File: config.mk
export PLATFORM = asap7
export DESIGN_NAME = inv_sbox
export DESIGN_NICKNAME = d
export VERILOG_FILES = /design/src/rtl/inv_sbox_pkg.sv /design/src/rtl/inv_sbox_gf16_inv.sv /design/src/rtl/inv_sbox.sv
export SDC_FILE = /design/constraint.sdc
export NUM_CORES = 1
export LEC_CHECK = 0
export BUFFER_PORTS_ARGS = -buffer_cell BUFx4_ASAP7_75t_R
export CORE_UTILIZATION = 60
export CORNER = TC
export DETAILED_ROUTE_END_ITERATION = 8
export PLACE_DENSITY = 0.93
export SETUP_SLACK_MARGIN = 15.0
export SLEW_MARGIN = 10
export SYNTH_ARGS = -nofsm -noshare
export SYNTH_HDL_FRONTEND = slang
export SYNTH_HIERARCHICAL = 1
export SYNTH_MINIMUM_KEEP_SIZE = 0
export SYNTH_SLANG_ARGS = --single-unit
File: constraint.sdc
# times in ps, capacitances in fF
create_clock -name vclk -period 1610
set_input_delay 322 -clock vclk [all_inputs]
set_output_delay 322 -clock vclk [all_outputs]
set_load 5 [all_outputs]
File: src/rtl/inv_sbox_pkg.sv
// inv_sbox_pkg: types, basis-change matrices and GF(2^4) helpers for the
// composite-field AES inverse S-box.
// GF(2^4) = GF(2)[w]/(w^4 + w + 1); GF((2^4)^2) = GF(2^4)[X]/(X^2 + X + LAMBDA).
// A composite byte {h, l} (h in bits 7:4) stands for h*X + l.
package inv_sbox_pkg;

    typedef logic [3:0] nibble_t;
    typedef logic [7:0] byte_t;
    // Bit matrix stored by column: entry [k] is the image of input bit k.
    typedef logic [7:0][7:0] bmat_t;

    // Additive constant of the inverse affine step.
    localparam byte_t AFF_C = 8'h05;

    // w^3 + w^2: trace 1, so X^2 + X + LAMBDA is irreducible over GF(2^4).
    localparam nibble_t LAMBDA = 4'b1100;

    // GF(2^8) -> composite basis with the inverse affine linear part folded in.
    // Basis: w -> 0xE1, X -> 0xA2 in the AES field.
    localparam bmat_t M_IN = {8'hD4, 8'hAD, 8'h6D, 8'h67,
                              8'h4C, 8'hDC, 8'hDA, 8'h2C};

    // Composite basis -> GF(2^8); column k is the field image of composite bit k.
    localparam bmat_t M_OUT = {8'hD9, 8'h02, 8'h1A, 8'hA2,
                               8'h0C, 8'h5C, 8'hE1, 8'h01};

    function automatic byte_t mat_vec(bmat_t m, byte_t v);
        byte_t r;
        r = '0;
        for (int k = 0; k < 8; k++) begin
            if (v[k]) r = r ^ m[k];
        end
        return r;
    endfunction

    function automatic byte_t rotl(byte_t v, int unsigned n);
        return byte_t'((v << n) | (v >> (8 - n)));
    endfunction

    // Linear part of the forward AES affine map.
    function automatic byte_t aff_fwd_lin(byte_t v);
        return v ^ rotl(v, 1) ^ rotl(v, 2) ^ rotl(v, 3) ^ rotl(v, 4);
    endfunction

    // Ainv(a) ^ 0x05 == Ainv(a ^ A(0x05)), so the constant rides through M_IN.
    localparam byte_t IN_C = mat_vec(M_IN, aff_fwd_lin(AFF_C));

    function automatic nibble_t gf16_sq(nibble_t a);
        return {a[3], a[3] ^ a[1], a[2], a[2] ^ a[0]};
    endfunction

    function automatic nibble_t gf16_mul(nibble_t a, nibble_t b);
        nibble_t acc;
        nibble_t sh;
        acc = '0;
        sh  = a;
        for (int k = 0; k < 4; k++) begin
            if (b[k]) acc = acc ^ sh;
            sh = {sh[2:0], 1'b0} ^ (sh[3] ? 4'b0011 : 4'b0000);
        end
        return acc;
    endfunction

endpackage

File: src/rtl/inv_sbox_gf16_inv.sv
// gf16_inv: combinational GF(2^4) multiplicative inverse, 0 maps to 0.
module gf16_inv
    import inv_sbox_pkg::*;
(
    input  logic [3:0] a,
    output logic [3:0] a_inv
);

    nibble_t a2;
    nibble_t a4;
    nibble_t a8;

    // a^-1 = a^14 = a^2 * a^4 * a^8; the power chain sends 0 to 0 for free
    always_comb begin
        a2    = gf16_sq(a);
        a4    = gf16_sq(a2);
        a8    = gf16_sq(a4);
        a_inv = gf16_mul(gf16_mul(a2, a4), a8);
    end

endmodule

File: src/rtl/inv_sbox.sv
// inv_sbox: AES InvSubBytes via a composite-field GF((2^4)^2) inverter.
// Optional macro INV_SBOX_OUT_REG_EN adds one output register (latency 1,
// async active-low clear); without it the path is purely combinational.
module inv_sbox
    import inv_sbox_pkg::*;
(
    input  logic clk,
    input  logic i7,
    input  logic i6,
    input  logic i5,
    input  logic i4,
    input  logic i3,
    input  logic i2,
    input  logic i1,
    input  logic i0,
    output logic o7,
    output logic o6,
    output logic o5,
    output logic o4,
    output logic o3,
    output logic o2,
    output logic o1,
    output logic o0,
    input  logic rst_n
);

    byte_t   din;
    byte_t   comp;
    byte_t   res;
    byte_t   dout;
    nibble_t h;
    nibble_t l;
    nibble_t delta;
    nibble_t delta_inv;
    nibble_t h_out;
    nibble_t l_out;

    assign din = {i7, i6, i5, i4, i3, i2, i1, i0};

    // (hX + l)^-1 = (h*d)X + (h + l)*d with d = (h^2*LAMBDA + h*l + l^2)^-1
    always_comb begin
        comp  = mat_vec(M_IN, din) ^ IN_C;
        h     = comp[7:4];
        l     = comp[3:0];
        delta = gf16_mul(gf16_sq(h), LAMBDA) ^ gf16_mul(h, l) ^ gf16_sq(l);
        h_out = gf16_mul(h, delta_inv);
        l_out = gf16_mul(h ^ l, delta_inv);
        res   = mat_vec(M_OUT, {h_out, l_out});
    end

    gf16_inv u_gf16_inv (
        .a     (delta),
        .a_inv (delta_inv)
    );

`ifdef INV_SBOX_OUT_REG_EN
    byte_t res_q;

    // Output register; async clear drops any held value the moment reset asserts
    always_ff @(posedge clk or negedge rst_n) begin
        if (!rst_n) begin
            res_q <= '0;
        end else begin
            res_q <= res;
        end
    end

    assign dout = res_q;
`else
    // Clock and reset are part of the fixed pinout but unused combinationally.
    logic unused_clk_rst;
    assign unused_clk_rst = clk ^ rst_n;
    assign dout = res;
`endif

    assign {o7, o6, o5, o4, o3, o2, o1, o0} = dout;

endmodule

File: asap7_excerpts/config.mk
# Some lines of asap7/config.mk
# A value set with ?= is a default, which the design's own settings replace.
export DONT_USE_CELLS          = *x1p*_ASAP7* *xp*_ASAP7*
export DONT_USE_CELLS          += SDF* ICG*
export IO_PLACER_H             ?= M4
export IO_PLACER_V             ?= M5
export MIN_ROUTING_LAYER       ?= M2
export MIN_CLK_ROUTING_LAYER   ?= M4
export MAX_ROUTING_LAYER       ?= M7
File: asap7_excerpts/tech.lef
# Some lines of asap7/lef/asap7_tech_1x_201209.lef
LAYER M2
  TYPE ROUTING ;
  DIRECTION HORIZONTAL ;
  WIDTH 0.018 ;
  PITCH 0.045 0.036 ;
END M2
LAYER M3
  TYPE ROUTING ;
  DIRECTION VERTICAL ;
  PITCH 0.036 ;
  WIDTH 0.018 ;
END M3
LAYER M4
  TYPE ROUTING ;
  DIRECTION HORIZONTAL ;
  PITCH 0.048 ;
  WIDTH 0.024 ;
END M4
LAYER M5
  TYPE ROUTING ;
  DIRECTION VERTICAL ;
  PITCH 0.048 ;
  WIDTH 0.024 ;
END M5
LAYER M6
  TYPE ROUTING ;
  DIRECTION HORIZONTAL ;
  PITCH 0.064 ;
  WIDTH 0.032 ;
END M6
LAYER M7
  TYPE ROUTING ;
  DIRECTION VERTICAL ;
  PITCH 0.064 ;
  WIDTH 0.032 ;
  TYPE ROUTING ;
  DIRECTION VERTICAL ;
END M7
# Some lines of asap7/lef/asap7sc7p5t_28_R_1x_220121a.lef
SITE asap7sc7p5t
  CLASS CORE ;
  SIZE 0.054 BY 0.270 ;
END asap7sc7p5t
File: asap7_excerpts/setRC.tcl
# Some lines of asap7/setRC.tcl
# kohm/um and fF/um, for estimates until the routed wires are extracted.
set_layer_rc -layer M2 -resistance 4.62311E-02 -capacitance 1.84542E-01
set_layer_rc -layer M3 -resistance 3.63251E-02 -capacitance 1.53955E-01
set_layer_rc -layer M4 -resistance 2.03083E-02 -capacitance 1.89434E-01
set_layer_rc -layer M5 -resistance 1.93005E-02 -capacitance 1.71593E-01
set_layer_rc -layer M6 -resistance 1.18619E-02 -capacitance 1.76146E-01
set_layer_rc -layer M7 -resistance 1.25311E-02 -capacitance 1.47030E-01
set_wire_rc -signal -resistance 3.23151E-02 -capacitance 1.73323E-01
set_wire_rc -clock -resistance 5.13971E-02 -capacitance 1.44549E-01
File: asap7_excerpts/cells.lib
/* An excerpt, not the whole library; the values are those that the flow read. It holds, for a
   selection of cell families, the type with the most total area after synthesis (run 1). Some cells
   of the worst setup path after synthesis (run 1) are included. Delay tables are given for some
   arcs of that path, cut to the rows and columns near its slews and loads. Of an arc's conditions,
   only those that set its delay on the path are kept. The other tables are samples, cut to their
   first index points. Units and nominal conditions, the same in each file, are given once.
   Everything else is left out. */
/* asap7/lib/NLDM/asap7sc7p5t_AO_RVT_TT_nldm_211120.lib.gz */
library (asap7sc7p5t_AO_RVT_TT_nldm_211120) {
  delay_model : table_lookup;
  capacitive_load_unit (1,ff);
  leakage_power_unit : "1pW";
  time_unit : "1ps";
  voltage_unit : "1V";
  nom_temperature : 25;
  nom_voltage : 0.7;
  operating_conditions (PVT_0P7V_25C) {
    process : 1;
    temperature : 25;
    voltage : 0.7;
  }
  cell (AO21x1_ASAP7_75t_R) {
    area : 0.08748;
    leakage_power () {
      value : 121.333;
    }
    pin (Y) {
      direction : output;
      function : "(A1 * A2) + (B)";
      max_capacitance : 46.08;
    }
    pin (A1) {
      direction : input;
      capacitance : 0.556025;
      rise_capacitance : 0.556025;
      fall_capacitance : 0.547479;
    }
    pin (A2) {
      direction : input;
      capacitance : 0.57002;
      rise_capacitance : 0.57002;
      fall_capacitance : 0.56961;
    }
    pin (B) {
      direction : input;
      capacitance : 0.570737;
      rise_capacitance : 0.56451;
      fall_capacitance : 0.570737;
    }
  }
}
/* asap7/lib/NLDM/asap7sc7p5t_INVBUF_RVT_TT_nldm_220122.lib.gz */
library (asap7sc7p5t_INVBUF_RVT_TT_nldm_211120) {
  lu_table_template (delay_template_7x7_x1) {
    variable_1 : input_net_transition;
    variable_2 : total_output_net_capacitance;
  }
  cell (BUFx2_ASAP7_75t_R) {
    area : 0.0729;
    pin (Y) {
      direction : output;
      function : "A";
      max_capacitance : 92.16;
      timing () {
        related_pin : "A";
        timing_sense : positive_unate;
        timing_type : combinational;
        cell_rise (delay_template_7x7_x1) {
          index_1 ("10, 20");
          index_2 ("2.88, 5.76");
          values ( \
            "22.2233, 28.3809", \
            "25.515, 31.5351" \
          );
        }
      }
    }
    pin (A) {
      direction : input;
      capacitance : 0.534279;
      rise_capacitance : 0.534279;
      fall_capacitance : 0.53423;
    }
  }
  cell (INVx1_ASAP7_75t_R) {
    area : 0.04374;
    leakage_power () {
      value : 51.1588;
    }
    pin (Y) {
      direction : output;
      function : "!A";
      max_capacitance : 46.08;
      timing () {
        related_pin : "A";
        timing_sense : negative_unate;
        timing_type : combinational;
        cell_fall (delay_template_7x7_x1) {
          index_1 ("10, 20, 40");
          index_2 ("0.72, 1.44, 2.88");
          values ( \
            "7.71302, 10.1596, 14.8368", \
            "10.1061, 13.3743, 18.4017", \
            "13.269, 17.8226, 24.5832" \
          );
        }
      }
    }
    pin (A) {
      direction : input;
      capacitance : 0.619928;
      rise_capacitance : 0.619928;
      fall_capacitance : 0.619647;
    }
  }
}
/* asap7/lib/NLDM/asap7sc7p5t_OA_RVT_TT_nldm_211120.lib.gz */
library (asap7sc7p5t_OA_RVT_TT_nldm_211120) {
  lu_table_template (delay_template_7x7_x1) {
    variable_1 : input_net_transition;
    variable_2 : total_output_net_capacitance;
  }
  cell (OAI21x1_ASAP7_75t_R) {
    area : 0.11664;
    pin (Y) {
      direction : output;
      function : "(!A1 * !A2) + (!B)";
      max_capacitance : 46.08;
      timing () {
        related_pin : "B";
        timing_sense : negative_unate;
        timing_type : combinational;
        when : "(!A1 * A2)";
        cell_rise (delay_template_7x7_x1) {
          index_1 ("10, 20");
          index_2 ("0.72, 1.44, 2.88");
          values ( \
            "7.60253, 9.22537, 12.1412", \
            "10.0604, 12.2765, 15.8883" \
          );
        }
      }
    }
    pin (A1) {
      direction : input;
      capacitance : 1.1124;
      rise_capacitance : 1.1124;
      fall_capacitance : 1.09705;
    }
    pin (A2) {
      direction : input;
      capacitance : 0.952497;
      rise_capacitance : 0.952497;
      fall_capacitance : 0.952422;
    }
    pin (B) {
      direction : input;
      capacitance : 1.25069;
      rise_capacitance : 1.24855;
      fall_capacitance : 1.25069;
    }
  }
}
/* asap7/lib/NLDM/asap7sc7p5t_SIMPLE_RVT_TT_nldm_211120.lib.gz */
library (asap7sc7p5t_SIMPLE_RVT_TT_nldm_211120) {
  lu_table_template (delay_template_7x7_x1) {
    variable_1 : input_net_transition;
    variable_2 : total_output_net_capacitance;
  }
  power_lut_template (power_template_7x7_x1) {
    variable_1 : input_transition_time;
    variable_2 : total_output_net_capacitance;
  }
  cell (AND2x2_ASAP7_75t_R) {
    area : 0.08748;
    leakage_power () {
      value : 149.786;
    }
    pin (Y) {
      direction : output;
      function : "(A * B)";
      max_capacitance : 92.16;
    }
    pin (A) {
      direction : input;
      capacitance : 0.483326;
      rise_capacitance : 0.483326;
      fall_capacitance : 0.470103;
    }
    pin (B) {
      direction : input;
      capacitance : 0.526322;
      rise_capacitance : 0.526025;
      fall_capacitance : 0.526322;
    }
  }
  cell (AND2x4_ASAP7_75t_R) {
    area : 0.1458;
    pin (Y) {
      direction : output;
      function : "(A * B)";
      max_capacitance : 184.32;
      timing () {
        related_pin : "A";
        timing_sense : positive_unate;
        timing_type : combinational;
        cell_fall (delay_template_7x7_x1) {
          index_1 ("10, 20");
          index_2 ("2.88, 5.76, 11.52");
          values ( \
            "21.0385, 24.1266, 29.4089", \
            "24.7494, 27.8549, 33.1097" \
          );
        }
      }
    }
    pin (A) {
      direction : input;
      capacitance : 1.02282;
      rise_capacitance : 1.02282;
      fall_capacitance : 1.00014;
    }
    pin (B) {
      direction : input;
      capacitance : 0.986417;
      rise_capacitance : 0.98545;
      fall_capacitance : 0.986417;
    }
  }
  cell (OR3x1_ASAP7_75t_R) {
    area : 0.08748;
    pin (Y) {
      direction : output;
      function : "(A) + (B) + (C)";
      max_capacitance : 46.08;
      timing () {
        related_pin : "A";
        timing_sense : positive_unate;
        timing_type : combinational;
        cell_fall (delay_template_7x7_x1) {
          index_1 ("10, 20");
          index_2 ("0.72, 1.44");
          values ( \
            "26.7856, 30.3813", \
            "29.6559, 33.2429" \
          );
        }
      }
    }
    pin (A) {
      direction : input;
      capacitance : 0.591509;
      rise_capacitance : 0.591509;
      fall_capacitance : 0.589412;
    }
    pin (B) {
      direction : input;
      capacitance : 0.553062;
      rise_capacitance : 0.541743;
      fall_capacitance : 0.553062;
    }
    pin (C) {
      direction : input;
      capacitance : 0.553348;
      rise_capacitance : 0.540973;
      fall_capacitance : 0.553348;
    }
  }
  cell (XNOR2x2_ASAP7_75t_R) {
    area : 0.16038;
    leakage_power () {
      value : 236.537;
    }
    pin (Y) {
      direction : output;
      function : "(A * B) + (!A * !B)";
      max_capacitance : 92.16;
      internal_power () {
        related_pin : "B";
        when : "!A";
        rise_power (power_template_7x7_x1) {
          index_1 ("5, 10");
          index_2 ("1.44, 2.88");
          values ( \
            "0.489691, 0.497529", \
            "0.485732, 0.493245" \
          );
        }
      }
    }
    pin (A) {
      direction : input;
      capacitance : 0.972655;
      rise_capacitance : 0.968393;
      fall_capacitance : 0.972655;
    }
    pin (B) {
      direction : input;
      capacitance : 0.940348;
      rise_capacitance : 0.940348;
      fall_capacitance : 0.83577;
    }
  }
  cell (XOR2x1_ASAP7_75t_R) {
    area : 0.17496;
    pin (Y) {
      direction : output;
      function : "(A * !B) + (!A * B)";
      max_capacitance : 46.08;
      timing () {
        related_pin : "B";
        timing_sense : positive_unate;
        timing_type : combinational;
        when : "!A";
        cell_fall (delay_template_7x7_x1) {
          index_1 ("10, 20, 40");
          index_2 ("2.88, 5.76");
          values ( \
            "28.8014, 34.4746", \
            "32.0501, 37.5974", \
            "37.9781, 43.6017" \
          );
        }
      }
    }
    pin (A) {
      direction : input;
      capacitance : 1.519;
      rise_capacitance : 1.519;
      fall_capacitance : 1.50278;
    }
    pin (B) {
      direction : input;
      capacitance : 1.52258;
      rise_capacitance : 1.52258;
      fall_capacitance : 1.4808;
    }
  }
}
Word-level counts from Yosys, hierarchy flattened
Cells that the tools add are included.
- register bits: 0
- word-level logic and storage cells: 109
- muxes and demuxes: 50
- bitwise gates (word level): 59
- operator list (operator ; number):
    XOR 4 bit ; 26
    two-way mux 4 bit ; 21
    two-way mux 8 bit ; 7
    XOR 4 x 2 -> 4 bit ; 8
    two-way mux 2 bit ; 15
    NOT 5 bit ; 6
    two-way mux 7 bit ; 4
    NOT 4 bit ; 4
    XOR 1 bit ; 10
    NOT 3 bit ; 3
    two-way mux 6 bit ; 1
    two-way mux 5 bit ; 1
    NOT 2 bit ; 1
    two-way mux 1 bit ; 1
    NOT 1 bit ; 1

Logic depth before layout (Yosys ltp)
Gate-level depths: netlist (run 1).
- depth after elaboration: 64
- mapped depth: 23

Hierarchy
Netlist (run 1), hierarchy kept.
- modules (own cells, without submodules) (module ; instances ; cells an instance ; area each (µm²)):
    inv_sbox ; 1 ; 168 ; 20.514
    gf16_inv ; 1 ; 27 ; 2.712

Least setup slack after synthesis (run 1)
OpenSTA, ideal clock, no wires.
- path kind: input port to output port
- from: in i0
- to: out o4
- data arrival time: 919.8 ps
- required time: 1288.0 ps
- slack: 368.2 ps
- cell stages on the path: 23
- cells stage by stage: BUFx6f -> XOR2x1 -> XNOR2x1 -> XOR2x2 -> AND3x1 -> INVx1 -> OA211x2 -> AO21x1 -> OAI21x1 -> XNOR2x2 -> BUFx6f -> AND2x4 -> AO32x1 -> AOI21x1 -> BUFx2 -> INVx1 -> OR3x1 -> OAI21x1 -> AO22x1 -> XNOR2x2 -> XNOR2x2 -> XNOR2x2 -> XNOR2x1
- longest elaborated chain between the ends: 51
- RTL lines (item ; line ; RTL):
    from (decl) ; inv_sbox.sv:15 ; input logic i0,
    two-way mux 6 bit (*) ; inv_sbox_pkg.sv:31 ; if (v[k]) r = r ^ m[k];
    two-way mux 8 bit (*) (2 in series) ; inv_sbox_pkg.sv:31 ;
    two-way mux 7 bit (*) ; inv_sbox_pkg.sv:31 ;
    NOT 5 bit (no line) ; - ;
    two-way mux 7 bit (*) ; inv_sbox_pkg.sv:31 ;
    NOT 5 bit (no line) ; - ;
    two-way mux 7 bit (*) ; inv_sbox_pkg.sv:31 ;
    NOT 5 bit (no line) ; - ;
    [12 not listed] ; - ;
    net delta[2] ; inv_sbox.sv:33 ; nibble_t delta;
    [17 not listed] ; - ;
    net delta_inv[0] ; inv_sbox.sv:34 ; nibble_t delta_inv;
    [5 not listed] ; - ;
    XOR 4 bit ; inv_sbox_pkg.sv:58 ; if (b[k]) acc = acc ^ sh;
    two-way mux 4 bit ; inv_sbox_pkg.sv:58 ;
    two-way mux 7 bit ; inv_sbox_pkg.sv:31 ;
    two-way mux 8 bit ; inv_sbox_pkg.sv:31 ;
    NOT 3 bit (no line) ; - ;
    two-way mux 5 bit ; inv_sbox_pkg.sv:31 ;
    NOT 5 bit (no line) ; - ;
    two-way mux 8 bit (*) ; inv_sbox_pkg.sv:31 ;
    to (decl) ; inv_sbox.sv:19 ; output logic o4,
The timed path passes the listed nets; every way through them passes the cells marked *.

Final worst setup path (run 1)
Ends and elaborated chain as after synthesis.

The excerpt's cells in the synthesized netlist (run 1)
- cells by type (cell ; number ; area (µm²)):
    XNOR2x2 ; 49 ; 7.859
    AND2x2 ; 23 ; 2.012
    INVx1 ; 22 ; 0.962
    AO21x1 ; 9 ; 0.787
    OR3x1 ; 7 ; 0.612
    XOR2x1 ; 3 ; 0.525
    AND2x4 ; 3 ; 0.437
    OAI21x1 ; 3 ; 0.350
    BUFx2 ; 4 ; 0.292
    types not in the excerpt (16) ; 72 ; 9.390
    all cells ; 195 ; 23.226

Slew, load and delay along the worst setup path after synthesis (run 1)
OpenSTA, ideal clock, no wires.
- path kind: input port to output port
- input arrival: 322.0 ps
- arcs (cell ; arc ; edges ; input slew (ps) ; output load (fF) ; arc delay (ps)):
    BUFx6f ; A->Y ; fall->fall ; 0.0 ; 6.97 ; 17.1
    XOR2x1 ; B->Y ; fall->fall ; 12.6 ; 3.41 ; 30.7
    XNOR2x1 ; B->Y ; fall->fall ; 27.0 ; 0.96 ; 25.5
    XOR2x2 ; B->Y ; fall->rise ; 16.1 ; 6.08 ; 47.3
    AND3x1 ; B->Y ; rise->rise ; 32.2 ; 0.62 ; 28.2
    INVx1 ; A->Y ; rise->fall ; 12.4 ; 0.39 ; 7.1
    OA211x2 ; B->Y ; fall->fall ; 6.4 ; 0.57 ; 33.2
    AO21x1 ; B->Y ; fall->fall ; 12.6 ; 1.25 ; 25.0
    OAI21x1 ; B->Y ; fall->rise ; 13.3 ; 0.97 ; 9.0
    XNOR2x2 ; A->Y ; rise->fall ; 19.3 ; 1.20 ; 37.7
    BUFx6f ; A->Y ; fall->fall ; 11.2 ; 7.03 ; 21.2
    AND2x4 ; A->Y ; fall->fall ; 12.7 ; 1.00 ; 20.0
    AO32x1 ; B1->Y ; fall->fall ; 6.7 ; 1.13 ; 30.6
    AOI21x1 ; B->Y ; fall->rise ; 14.6 ; 0.53 ; 12.4
    BUFx2 ; A->Y ; rise->rise ; 13.8 ; 5.48 ; 29.0
    INVx1 ; A->Y ; rise->fall ; 27.7 ; 1.77 ; 16.4
    OR3x1 ; A->Y ; fall->fall ; 18.3 ; 1.25 ; 31.8
    OAI21x1 ; B->Y ; fall->rise ; 15.7 ; 0.40 ; 8.1
    AO22x1 ; A2->Y ; rise->rise ; 15.2 ; 0.97 ; 25.9
    XNOR2x2 ; A->Y ; rise->fall ; 15.0 ; 0.84 ; 35.5
    XNOR2x2 ; B->Y ; fall->rise ; 10.0 ; 3.42 ; 34.1
    XNOR2x2 ; A->Y ; rise->fall ; 20.9 ; 1.52 ; 38.9
    XNOR2x1 ; B->Y ; fall->fall ; 12.3 ; 5.00 ; 33.1
- data arrival time: 919.8 ps
- required time: 1288.0 ps
- slack: 368.2 ps

==> summary.txt, run 1 <==
GRT
  – Total grt overflow: 0
  – First-pass GRT wire length: 542 um
  – GR Util All Layers: 5.75%
  – Number of global-route vias before repair: 1366
  – Largest net degree at the start of global routing: 14

Worst hold path
  – Hold Crit Class: input pin to output pin

Placement
  – Hpwl dp: 267 um
  – Routability cong.: 0.473
  – Pre-CTS setup slack: 305 ps
  – Post-DP Area: 25.0 sq um
  – Port Buffer Count: 16

Critical path
  – Crit path capture type: output pin
  – Slowest cell on the critical path: XNOR2x2
  – Critical path's largest stage delay: 52 ps
  – CP most frequent cell: XNOR2x2
  – Critical path class: input pin to output pin
  – Critical path arrival: 982 ps
  – Startpoint Class: input pin
  – Crit-path leading delay family: XOR/XNOR gates
  – Crit path cell chain: BUFx4, XOR2x1, XNOR2x1, XOR2x2, AND3x1, INVx1, OA211x2, AO21x1, OAI21x1, XNOR2x2, AND2x4, AO32x1, AOI21x1, INVx1, OR3x1, OAI21x1, AO22x1, XNOR2x2, XNOR2x2, XNOR2x2, XNOR2x1, BUFx4
  – Worst Path Buf+Inv: 4
  – Worst EP required: 1288 ps
  – CP max FO: 10

CTS
  – Post-CTS Hold Fix Bufs: 0
  – PostCTS Resize Cnt: 0
  – Setup repair bufs after CTS: 0

Final layout
  – Clock buffers: 0
  – Cell area after layout: 25.0 sq um
  – Nets: 213
  – Ratio of cells with drive above 1 in the final layout: 57.2%
  – Most common cell after layout, fill and taps aside: XNOR2x2
  – Diode count: 0
  – FFs & Latches: 0
  – Final core occ: 68.4%
  – Area growth, synth to finish: 7.66%
  – Most frequent cells in the layout: 49 x XNOR2x2, 23 x AND2x2, 22 x INVx1
  – Register area: 0 sq um

Logic synthesis
  – Adder-cell area share of the yosys netlist: 0%
  – Mapped Nets: 205
  – Post-synthesis compound-gate area fraction: 14.2%
  – Simple-Gate Fraction of Synth Area: 21.7%
  – XOR/XNOR Fraction of Synth Area: 55.0%
  – Syn_area_per_cell: 0.119 sq um
  – Post-synthesis cell type count: 25
  – Post-Synthesis Cells: 195
  – Sequential area share after synthesis: 0%
  – Yosys warning count: 33
  – Synthesized area: 23.2 sq um
  – Largest family of logic cells by synthesized area: XOR/XNOR gates

Detailed routing
  – Remaining DRCs: 0
  – Vias: 1399
  – Routed WL: 310 um
  – Initial DRC count: 51
  – M3 wire len: 173 um
  – Average vias per placed instance: 5.71
  – DR WL/cell: 1.27 um
  – First-pass DRT Iterations: 3
  – Final ANT Viol Nets: 0
  – WL M2: 110 um
  – Uppermost layer routed: M5
  – M4 wire length: 24 um

STA
  – Max Fclk: 0.767 GHz
  – Worst Slack Setup Final: 306 ps
  – Setup TNS: 0 ps
  – Final setup viols: 0
  – Tcrit/Tclk final: 81.0%
  – Unrepaired setup endpoints after global routing: no
  – Actual slew at the worst max-slew pin: 104 ps
  – Slew HR: 67.5%
  – Final min period: 1304 ps
  – Slew Viols, Final: 0
  – Final Hold Fails: 0

Run status
  – Status: complete, no violations

Die
  – Starting Density: 63.5%
  – # IOs: 18
  – Total core area: 36.6 sq um
  – Site row count: 22
  – Die ar.: 67.6 sq um
  – Die X: 8.22 um
  – Die Span Y: 8.22 um

Job
  – Max_cap viols: 0
## layer usage
metal	vias to the layer above	GRT usage (%)
M1	603	-
M2	743	11.7
M3	52	14.3
M4	1	1.11
M5	0	0.129
M6	0	0
M7	-	0
## path summary, 6_finish.rpt
path,endpoint,depth (start not counted),start
setup / recovery,o4,22,i0
hold / removal,o3,6,i0
## cell usage after synthesis, drive strengths merged
master  instances  area share, %
AND3            6            2.3
OA21            3            1.3
AOI22           2            1.3
NAND2           8            3.0
AO21            9            3.4
NOR2            2           0.75
XNOR2          64             45
XOR2           14            9.9
AND2           26             11
AND4            3            1.4
AO32            2            1.0
OR3             7            2.6
INV            22            4.1
OR2             3            1.1
OAI21           3            1.5
OA211           6            3.0
AO22            4            2.3
BUF            10            4.9
AOI21           1           0.50
## per-stage QoR
step           hold slack (ps)  cells
5_1_grt                    789    245
3_3_place_gp               782    245
3_5_place_dp               784    245
2_1_floorplan              754    195
4_1_cts                    784    245
6_report                   783    245
## cell type report
cell class                 count  area, sq um
fill                         213         11.6
inverter                      22        0.962
multi-input combinational    163         21.1
tap                           44         1.28
timing repair buffer          16         1.63
## logic make-up (layout without fill, tap and decap cells)
kind of cell / after synthesis / in the layout
XOR/XNOR: 78 / 78
AND/OR/NAND/NOR: 55 / 55
buffers and inverters: 32 / 38
AO/OA/AOI/OAI: 30 / 30
Power of run 1 is left out: the tool's default activity adds up to more than one toggle a clock period on the data nets, which glitch-free logic cannot reach.
==> inputs of run 2 (changes only) <==
clock period = 1325 ps   (was 1610 ps; I/O delays follow)
==> summary.txt, run 2 (synthesis gave the netlist of run 1 again) <==
Final layout
  – Area growth, synth to finish: 7.66% (unchanged)
  – Final core occ: 68.4% (unchanged)
  – Clock buffers: 0 (unchanged)
  – Ratio of cells with drive above 1 in the final layout: 57.2% (unchanged)
  – Most frequent cells in the layout: 49 x XNOR2x2, 23 x AND2x2, 22 x INVx1
  – FFs & Latches: 0 (unchanged)
  – Most common cell after layout, fill and taps aside: XNOR2x2
  – Area of the multi-input gates: 21.1 sq um (unchanged)
  – Register area: 0 sq um (unchanged)
  – Diode count: 0 (unchanged)
  – Fillers: 212 (-0.47%)
  – Nets: 213 (unchanged)

Detailed routing
  – Initial DRC count: 55 (+7.8%)
  – DR WL/cell: 1.27 um (+0.65%)
  – Final ANT Viol Nets: 0 (unchanged)
  – First-pass DRT Iterations: 2 (-1)
  – Average vias per placed instance: 5.80 (+1.6%)
  – Vias: 1422 (+1.6%)
  – Routed WL: 312 um (+0.65%)
  – Remaining DRCs: 0 (unchanged)

STA
  – Unrepaired setup endpoints after global routing: no
  – Final setup viols: 0 (unchanged)
  – Max Fclk: 0.840 GHz
  – Final min period: 1190 ps
  – Actual slew at the worst max-slew pin: 102 ps (-1.98 ps)
  – Slew HR: 68.2% (+0.62 points)
  – Setup TNS: 0 ps (unchanged)
  – Tcrit/Tclk final: 89.8%
  – Worst Slack Setup Final: 135 ps (-172 ps)
  – Final Hold Fails: 0 (unchanged)
  – Slew Viols, Final: 0 (unchanged)

CTS
  – Post-CTS Hold Fix Bufs: 0 (unchanged)
  – PostCTS Resize Cnt: 0 (unchanged)
  – Setup repair bufs after CTS: 0 (unchanged)

Critical path
  – Worst EP required: 1060 ps (-228 ps)
  – CP max FO: 10 (unchanged)
  – Critical path class: input pin to output pin
  – Crit path capture type: output pin
  – Startpoint Class: input pin
  – Critical path arrival: 925 ps (-56 ps)
  – Critical path capture point: o4
  – CP Launch Point: i0

GRT
  – GR Util All Layers: 5.79% (+0.043 points)
  – Largest net degree at the start of global routing: 14 (unchanged)
  – First-pass GRT wire length: 543 um (+0.18%)
  – Number of global-route vias before repair: 1351 (-1.1%)
  – Total grt overflow: 0 (unchanged)

Die
  – Die Span Y: 8.22 um (unchanged)
  – Total core area: 36.6 sq um (unchanged)
  – # IOs: 18 (unchanged)
  – Site row count: 22 (unchanged)
  – Die X: 8.22 um (unchanged)
  – Starting Density: 63.5% (unchanged)
  – Die ar.: 67.6 sq um (unchanged)

Job
  – Max_cap viols: 0 (unchanged)

Placement
  – Port Buffer Count: 16 (unchanged)
  – Pre-CTS setup slack: 134 ps (-171 ps)
  – Routability cong.: 0.473 (about the same)
  – Hpwl dp: 269 um (+0.86%)

Worst hold path
  – Hold Crit Class: input pin to output pin

Run status
  – Status: complete, no violations
## run 2: cell counts in the layout (fill, tap and decap cells not counted)
Identical to the previous run, type by type.
## run 2: stage by stage
step           hold slack, ps  area (sq um)  instances
3_5_place_dp              670          25.0        245
5_1_grt                   674          25.0        245
6_report                  670          25.0        245
4_1_cts                   670          25.0        245
2_1_floorplan             640          23.2        195
3_3_place_gp              668          25.0        245
## run 2: worst min path at each step
stage	from	endpoint	slack, ps	cells past startpoint
after floorplan	i0	o2	640	5
after global routing	i0	o3	674	6
after global placement	i0	o2	668	6
after CTS	i0	o2	670	6
after detailed placement	i0	o2	670	6
final	i0	o2	670	6
## run 2: cell type report
type,count,share of cell area [%]
timing repair buffer,16,6.53
tap,44,5.13
inverter,22,3.85
multi-input combinational,163,84.5
## run 2: worst max-delay path: stages
cell and delay, ps:
BUFx4 30, XOR2x1 35, XNOR2x1 27, XOR2x2 49
AND3x1 30, INVx1 8, OA211x2 34, AO21x1 25
OAI21x1 9, XNOR2x2 52, AND2x4 28, AO32x1 31
AOI21x1 37, INVx1 26, OR3x1 35, OAI21x1 9
AO22x1 28, XNOR2x2 36, XNOR2x2 35, XNOR2x2 39
XNOR2x1 20, BUFx4 31
## run 2: layer usage
layer | vias to the layer above | routed length (um) | GRT usage [%]
M1 | 605 | - | -
M7 | - | 0 | 0
M5 | 0 | 1 | 0.129
M2 | 768 | 112 | 12.0
M6 | 0 | 0 | 0
M3 | 48 | 175 | 14.3
M4 | 1 | 22 | 1.11
Power of run 2 is left out for the same reason.
